[src/rtl/aes64ksseq_pkg.sv]
// Shared constants and FSM state type for the AES-128 key-expansion sequencer.
// Select codes match the zknde64 result mux.
package aes64ksseq_pkg;

   localparam logic [3:0] ZKN_SEL_KS1I  = 4'b0010;
   localparam logic [3:0] ZKN_SEL_KS2   = 4'b0011;
   localparam int         AES128_ROUNDS = 10;

   typedef enum logic [2:0] {
      S_IDLE,
      S_EMIT,
      S_KS1,
      S_KS2A,
      S_KS2B
   } aesks_state_t;

endpackage

[src/rtl/flopenr.sv]
// Register with load enable and synchronous active-high reset to zero.
module flopenr #(
   parameter int WIDTH = 8
) (
   input  logic             clk,
   input  logic             reset,
   input  logic             en,
   input  logic [WIDTH-1:0] d,
   output logic [WIDTH-1:0] q
);

   always_ff @(posedge clk) begin
      if (reset)   q <= '0;
      else if (en) q <= d;
   end

endmodule

[src/rtl/flopr.sv]
// Plain register with synchronous active-high reset to zero.
module flopr #(
   parameter int WIDTH = 8
) (
   input  logic             clk,
   input  logic             reset,
   input  logic [WIDTH-1:0] d,
   output logic [WIDTH-1:0] q
);

   always_ff @(posedge clk) begin
      if (reset) q <= '0;
      else       q <= d;
   end

endmodule

[src/rtl/aes64ksseq.sv]
// AES-128 key-expansion sequencer driving an external zknde64 datapath.
// Handshake: a round key transfers on a rising edge where RKValid && RKReady; RKey/RKIndex hold while stalled.
module aes64ksseq
   import aes64ksseq_pkg::*;
#(
   parameter int NROUNDS = AES128_ROUNDS
) (
   input  logic         clk,
   input  logic         reset,
   input  logic         Start,
   input  logic [127:0] Key,
   output logic         Busy,
   output logic         Done,
   output logic [63:0]  ZknA,
   output logic [63:0]  ZknB,
   output logic [3:0]   ZknRound,
   output logic [3:0]   ZknSelect,
   input  logic [63:0]  ZknResult,
   output logic         RKValid,
   input  logic         RKReady,
   output logic [3:0]   RKIndex,
   output logic [127:0] RKey
);

   localparam logic [3:0] LAST_ROUND = 4'(NROUNDS);

   aesks_state_t state, state_next;
   logic [2:0]   state_q, state_d;

   logic [63:0] k0, k1, t;
   logic [63:0] k0_d, k1_d;
   logic        k0_en, k1_en, t_en;
   logic [3:0]  r, r_d;
   logic        r_en;
   logic        done_d, done_q;

   assign state_d = state_next;
   assign state   = aesks_state_t'(state_q);

   flopr   #(.WIDTH(3))  u_state (.clk(clk), .reset(reset), .d(state_d), .q(state_q));
   flopenr #(.WIDTH(64)) u_k0    (.clk(clk), .reset(reset), .en(k0_en), .d(k0_d), .q(k0));
   flopenr #(.WIDTH(64)) u_k1    (.clk(clk), .reset(reset), .en(k1_en), .d(k1_d), .q(k1));
   flopenr #(.WIDTH(64)) u_t     (.clk(clk), .reset(reset), .en(t_en), .d(ZknResult), .q(t));
   flopenr #(.WIDTH(4))  u_r     (.clk(clk), .reset(reset), .en(r_en), .d(r_d), .q(r));
   flopr   #(.WIDTH(1))  u_done  (.clk(clk), .reset(reset), .d(done_d), .q(done_q));

   assign Busy = (state != S_IDLE);
   assign Done = done_q;

   always_comb begin
      state_next = state;
      k0_en      = 1'b0;
      k1_en      = 1'b0;
      t_en       = 1'b0;
      r_en       = 1'b0;
      k0_d       = ZknResult;
      k1_d       = ZknResult;
      r_d        = r + 4'd1;
      done_d     = 1'b0;
      ZknA       = '0;
      ZknB       = '0;
      ZknRound   = '0;
      ZknSelect  = '0;
      RKValid    = 1'b0;
      RKIndex    = '0;
      RKey       = '0;

      unique case (state)
         S_IDLE: begin
            if (Start) begin
               k0_en      = 1'b1;
               k1_en      = 1'b1;
               k0_d       = Key[63:0];
               k1_d       = Key[127:64];
               r_en       = 1'b1;
               r_d        = '0;
               state_next = S_EMIT;
            end
         end
         S_EMIT: begin
            RKValid = 1'b1;
            RKIndex = r;
            RKey    = {k1, k0};
            if (RKReady) begin
               if (r == LAST_ROUND) begin
                  done_d     = 1'b1;
                  state_next = S_IDLE;
               end else begin
                  state_next = S_KS1;
               end
            end
         end
         S_KS1: begin
            ZknA       = k1;
            ZknRound   = r;
            ZknSelect  = ZKN_SEL_KS1I;
            t_en       = 1'b1;
            state_next = S_KS2A;
         end
         S_KS2A: begin
            ZknA       = t;
            ZknB       = k0;
            ZknSelect  = ZKN_SEL_KS2;
            k0_en      = 1'b1;
            state_next = S_KS2B;
         end
         S_KS2B: begin
            // k0 already holds the word pair produced in KS2A
            ZknA       = k0;
            ZknB       = k1;
            ZknSelect  = ZKN_SEL_KS2;
            k1_en      = 1'b1;
            r_en       = 1'b1;
            state_next = S_EMIT;
         end
         default: state_next = S_IDLE;
      endcase
   end

endmodule

[config.mk]
export PLATFORM = asap7
export DESIGN_NAME = aes64ksseq
export DESIGN_NICKNAME = d
export VERILOG_FILES = /design/src/rtl/aes64ksseq_pkg.sv /design/src/rtl/flopenr.sv /design/src/rtl/flopr.sv /design/src/rtl/aes64ksseq.sv
export SDC_FILE = /design/constraint.sdc
export NUM_CORES = 1
export LEC_CHECK = 0
export BUFFER_PORTS_ARGS = -buffer_cell BUFx2_ASAP7_75t_R
export CORE_MARGIN = 2
export CORE_UTILIZATION = 39
export CORNER = TC
export CTS_CLUSTER_SIZE = 8
export DETAILED_ROUTE_END_ITERATION = 16
export GPL_ROUTABILITY_DRIVEN = 0
export PLACE_DENSITY = 0.69
export SLEW_MARGIN = 20
export SYNTH_ARGS = -nofsm -noshare
export SYNTH_HDL_FRONTEND = slang
export SYNTH_HIERARCHICAL = 1
export SYNTH_MINIMUM_KEEP_SIZE = 0
export SYNTH_SLANG_ARGS = --single-unit
[constraint.sdc]
# times in ps, capacitances in fF
create_clock -name clk -period 830 [get_ports clk]
set_input_delay 166 -clock clk [delete_from_list [all_inputs] [get_ports clk]]
set_output_delay 166 -clock clk [all_outputs]
set_load 2 [all_outputs]
==> impl_metrics.json, run 1 <==
{
  "cts_setup_buffers": 0,
  "drtPass1Iterations": 4,
  "syn_to_final_growth_pct": 16.46,
  "clock-sinks": 200,
  "reg2reg_slack_ps": 263,
  "start_util_pct": 39.47,
  "min_to": "u_r/q[0]$_SDFFE_PP0P_",
  "critPathArrivalTime_ps": 517,
  "timing.final.crit_share_pct": 82.24,
  "finalSetupTns_ps": 0,
  "seq_power_share_pct": 36.9,
  "worst_pin_slew_ps": 240.7,
  "post_cts_resized": 0,
  "crit_path_max_fanout": 47,
  "placed_cells": 2340,
  "post_drt_via_cell_ratio": 7.752,
  "cp_slowest_cell": "AND3x1",
  "hp-start": "u_r/q[0]$_SDFFE_PP0P_",
  "clockBufferDepth": 2,
  "wl_per_cell_um": 2.913,
  "status": "completed",
  "fin_cells": 2381,
  "coreArea_sq_um": 530.4,
  "skew_ps": 7.079,
  "drv_slew": 0,
  "p_sw_uw": 291.7,
  "syn_inst": 1874,
  "synth_warnings": 38,
  "end_kind": "output port",
  "power.density_nw_per_um2": 3691,
  "critPathMaxStageDelay_ps": 97,
  "dieWidth_um": 27.17,
  "finalNetCount": 2395,
  "cp_cell_sequence": "INVx3 -> INVx2 -> AND3x1 -> BUFx3 -> AO32x1 -> BUFx2",
  "ioPinCount": 467,
  "final_cell_mix": "BUFx2, INVx1, OR2x2, DFFHQNx1, AOI21x1",
  "netlist_area_sq_um": 209.4,
  "grt_usage_pct": 10.80,
  "yosysTopAreaCellShare_pct": 27.86,
  "cts_buffers": 17,
  "wirelength_um": 6936,
  "root_buffer": "BUFx8",
  "vias": 18458,
  "portBuffers": 464,
  "cp-start-kind": "register",
  "die_height_um": 27.17,
  "avgSynthCellArea_sq_um": 0.1117,
  "synth.distinct_cells": 25,
  "first_global_vias": 16757,
  "grt_overflow": 0,
  "yosys-top-cells-area": "DFFHQNx1, AOI21x1, AND4x1",
  "ir_drop_mv": 1.705,
  "timing.rr.start": "u_state/q[1]$_SDFF_PP0_",
  "slew_headroom_pct": 24.80,
  "die-area_sq_um": 738.2,
  "regToRegEndpoint": "u_k1/q[56]$_SDFFE_PP0P_",
  "clkPwrFrac_pct": 34.2,
  "required_ps": 664,
  "maxCapViolCount": 0,
  "hold_path_class": "reg2reg",
  "p_leak_uw": 0.2541,
  "ys_seq_elements": 200,
  "rr_worst_depth": 8,
  "power.internal_uw": 607.9,
  "ant_nets": 0,
  "ys_seq_area_share_pct": 27.86,
  "grt_pass1_wl_um": 9947,
  "critical_path.startpoint": "u_state/q[1]$_SDFF_PP0_",
  "cp_num_buf_inv": 4,
  "setup_viol": 0,
  "max_freq_mhz": 1465,
  "p_comb_share_pct": 28.9,
  "whs_ps": 66.71,
  "rsz0062_at_grt": "no",
  "h-tree-depth": 4,
  "layout_min_cycle_time_ps": 682.6,
  "holdBufCountCts": 0,
  "clock_latency_ps": 84,
  "first_iter_violations": 450,
  "drc": 0,
  "cts_tree": "done",
  "antenna_cells": 0,
  "final_common_cell": "BUFx2",
  "min_path_cells": 2,
  "clk_pin_slew_ps": 15,
  "synth.largest_area_cell": "DFFHQNx1",
  "hold_viol": 0,
  "grt_max_degree": 135,
  "dp_hpwl_um": 4887,
  "rows": 85,
  "worstSetupPathType": "reg2out",
  "crit_family": "buffers and inverters",
  "p_sw_share_pct": 32.41,
  "layout-drive-gt1-share_pct": 42.97
}
-- power by group through the flow --
stage	sequential (uW)	combinational (uW)	clock, uW
2_1_floorplan	339	222	0
3_3_place_gp	340	247	0
3_5_place_dp	340	250	0
4_1_cts	332	250	310
5_1_grt	332	270	319
6_report	332	260	308
-- synth_stat cells --
cell and n:
BUFx3 33, XNOR2x2 2, AOI21x1 197, AND2x4 4, BUFx6f 41, OR3x2 1, AO21x1 129, INVx1 208
OR3x1 65, INVx3 1, AND4x1 194, NAND2x1 196, NOR2x2 1, INVx2 2, NOR2x1 3, BUFx12f 7
AND3x1 6, DFFHQNx1 200, OA21x2 64, BUFx2 115, TIELOx1 1, OR2x2 200, AO32x1 65, AND2x2 137
OR4x1 2
-- cell families (layout without fill, tap and decap cells) --
family,after synthesis,in the layout,share of synthesized area (%)
other cells,1,2,0.02089
simple gates,809,809,35.31
flops,200,200,27.86
compound gates,455,455,23.11
buf+inv,407,743,13.55
xor+xnor,2,2,0.1532
-- through the flow --
step	power (uW)	area [sq um]	setup slack [ps]	utilization (%)
after floorplan	560.3	209.4	444.9	-
after global placement	586.9	232.3	262.2	43.79
after detailed placement	589.7	232.3	255.2	43.79
after CTS	892.3	239.9	156.5	45.23
after global routing	921.3	243.8	128.0	45.97
final	899.9	243.8	147.4	45.97
-- tightest hold or removal path, cell delays in order (launching register included) --
cell	delay, ps
DFFHQNx1	50
OR2x2	21
AOI21x1	8
-- metal layers --
layer,wire length (um),GRT usage [%],share of wire (%),up-vias
M7,0,0,0,-
M1,-,-,-,6921
M3,3141,20.64,45,1498
M4,808,4.602,12,355
M6,0,0,0,0
M5,502,4.788,7.2,2
M2,2484,22.97,36,9682
-- flip-flops by register name, summed over array words and instances (netlist names) --
signal,cells
u_k0/q,64
u_state/q,3
u_r/q,4
u_done/q,1
u_k1/q,64
u_t/q,64
-- how the worst max path moves through the flow --
stage | endpoint | slack (ps) | cells after the start
after floorplan | RKey[100] | 445 | 7
final | ZknB[57] | 147 | 6
after detailed placement | RKey[117] | 255 | 6
after CTS | RKey[117] | 157 | 6
after global routing | RKey[117] | 128 | 6
after global placement | ZknB[59] | 262 | 6
-- area by class of cell --
type / count / area (sq um)
fillers: 2692 / 286.6
multi-input cells: 1266 / 122.6
flip-flops and latches: 200 / 58.32
repair buffers: 501 / 40.72
inverters: 211 / 9.448
clock buffers: 26 / 7.130
well taps: 170 / 4.957
clock inverters: 5 / 0.5249
tie cells: 2 / 0.08748
Note: power is estimated with default switching activity, not from simulation.
==> run 2: changes to the inputs <==
PLACE_DENSITY = 0.71   (was 0.69)
clock period = 600 ps   (was 830 ps; I/O delays follow)
==> run 2 against run 1 <==
Against the previous run:
- clock skew is 0.085 ps lower
- setup slack got worse by 100 ps
- global-route usage shrank 0.15 points
- non-clock buffer count decreased by 3
- combinational power rose by 34%
- largest cell class unchanged
==> impl_metrics.json, run 2 (synthesis results as in run 1) <==
{
  "required_ps": 480,
  "syn_to_final_growth_pct": 15.56,
  "first_global_vias": 16726,
  "drtPass1Iterations": 6,
  "clock_latency_ps": 83,
  "critPathMaxStageDelay_ps": 67,
  "post_cts_resized": 0,
  "worstSetupPathType": "reg2out",
  "ioPinCount": 467,
  "layout-drive-gt1-share_pct": 42.92,
  "rsz0062_at_grt": "no",
  "clock-sinks": 200,
  "maxCapViolCount": 0,
  "timing.final.crit_share_pct": 92.86,
  "ant_nets": 0,
  "finalNetCount": 2392,
  "grt_overflow": 0,
  "wl_per_cell_um": 2.850,
  "hold_viol": 0,
  "cp_cell_sequence": "INVx2 -> INVx3 -> BUFx3 -> AND4x1 -> OR3x1 -> BUFx2",
  "final_common_cell": "BUFx2",
  "hold_path_class": "in2reg",
  "cts_setup_buffers": 0,
  "max_freq_mhz": 1795,
  "portBuffers": 464,
  "holdBufCountCts": 0,
  "root_buffer": "BUFx8",
  "first_iter_violations": 415,
  "post_drt_via_cell_ratio": 7.628,
  "vias": 18146,
  "layout_min_cycle_time_ps": 557.2,
  "setup_viol": 0,
  "total_power_uw": 1205,
  "h-tree-depth": 4,
  "final_cell_mix": "BUFx2, INVx1, OR2x2, DFFHQNx1, AOI21x1",
  "status": "completed",
  "clockBufferDepth": 2,
  "end_kind": "output port",
  "wirelength_um": 6781,
  "dp_hpwl_um": 4894,
  "drc": 0,
  "coreArea_sq_um": 530.4,
  "fin_util_pct": 45.61,
  "reg.largest.list": "u_k0/q: 64 flops, u_k1/q: 64 flops, u_t/q: 64 flops",
  "cts_tree": "done",
  "die_height_um": 27.17,
  "start_util_pct": 39.47,
  "crit_path_max_fanout": 67,
  "ir_drop_mv": 1.883,
  "cp-start-kind": "register",
  "rows": 85,
  "cp_slowest_cell": "INVx2",
  "skew_ps": 6.994,
  "worst_pin_slew_ps": 261.2,
  "nFillCells": 2695,
  "placed_area_sq_um": 232.8,
  "grt_usage_pct": 10.65,
  "clk_pin_slew_ps": 16,
  "antenna_cells": 0,
  "grt_max_degree": 132,
  "p_leak_uw": 0.2493,
  "finalSetupTns_ps": 0,
  "cts_buffers": 17,
  "die-area_sq_um": 738.2,
  "slew_headroom_pct": 18.39,
  "dieWidth_um": 27.17,
  "design_area_sq_um": 241.9,
  "grt_pass1_wl_um": 9870,
  "drv_slew": 0,
  "power.density_nw_per_um2": 4982,
  "critPathArrivalTime_ps": 437
}
[run 2: area by class of cell]
cell class | count | area (sq um) | area share [%]
multi-input combinational | 1266 | 122.6 | 50.69
sequential | 200 | 58.32 | 24.11
timing repair buffer | 498 | 38.59 | 15.95
inverter | 211 | 9.448 | 3.905
clock buffer | 20 | 5.745 | 2.374
tap | 170 | 4.957 | 2.049
clock inverter | 12 | 2.158 | 0.8919
tie | 2 | 0.08748 | 0.03616
[run 2: metrics by stage]
step / hold WS (ps) / setup slack (ps) / instances
2_1_floorplan: 64.60 / 260.9 / 1875
3_3_place_gp: 66.50 / 148.6 / 2344
3_5_place_dp: 66.55 / 138.3 / 2344
4_1_cts: 52.32 / 56.54 / 2376
5_1_grt: 51.66 / 31.36 / 2379
6_report: 59.13 / 42.81 / 2379
[run 2: worst max-delay path: cells and delay by family, from the launching register on]
family | cells | cell delay [ps]
buffers and inverters | 4 | 165
AND/OR/NAND/NOR | 2 | 77
flip-flops | 1 | 53
[run 2: path summary, 6_finish.rpt]
check	startpoint	to	slack, ps	cells after the start
max	u_state/q[2]$_SDFF_PP0_	ZknA[37]	43	6
min	ZknResult[3]	u_t/q[3]$_SDFFE_PP0P_	59	3
max reg2reg	u_state/q[2]$_SDFF_PP0_	u_t/q[27]$_SDFFE_PP0P_	80	8
min reg2reg	u_t/q[49]$_SDFFE_PP0P_	u_t/q[49]$_SDFFE_PP0P_	66	2
[run 2: power breakdown]
group          internal [uW]  switching, uW
sequential               443           15.6
combinational            135            213
clock                    215            183
total                    793            412
[run 2: layer usage]
metal / share of wire [%] / vias up / track usage (%) / wire, um
M1: - / 6916 / - / -
M2: 36 / 9440 / 22.46 / 2416
M3: 45 / 1427 / 20.08 / 3026
M4: 12 / 363 / 4.790 / 808
M5: 7.8 / 0 / 5.014 / 530
M6: 0 / 0 / 0 / 0
M7: 0 / - / 0 / 0
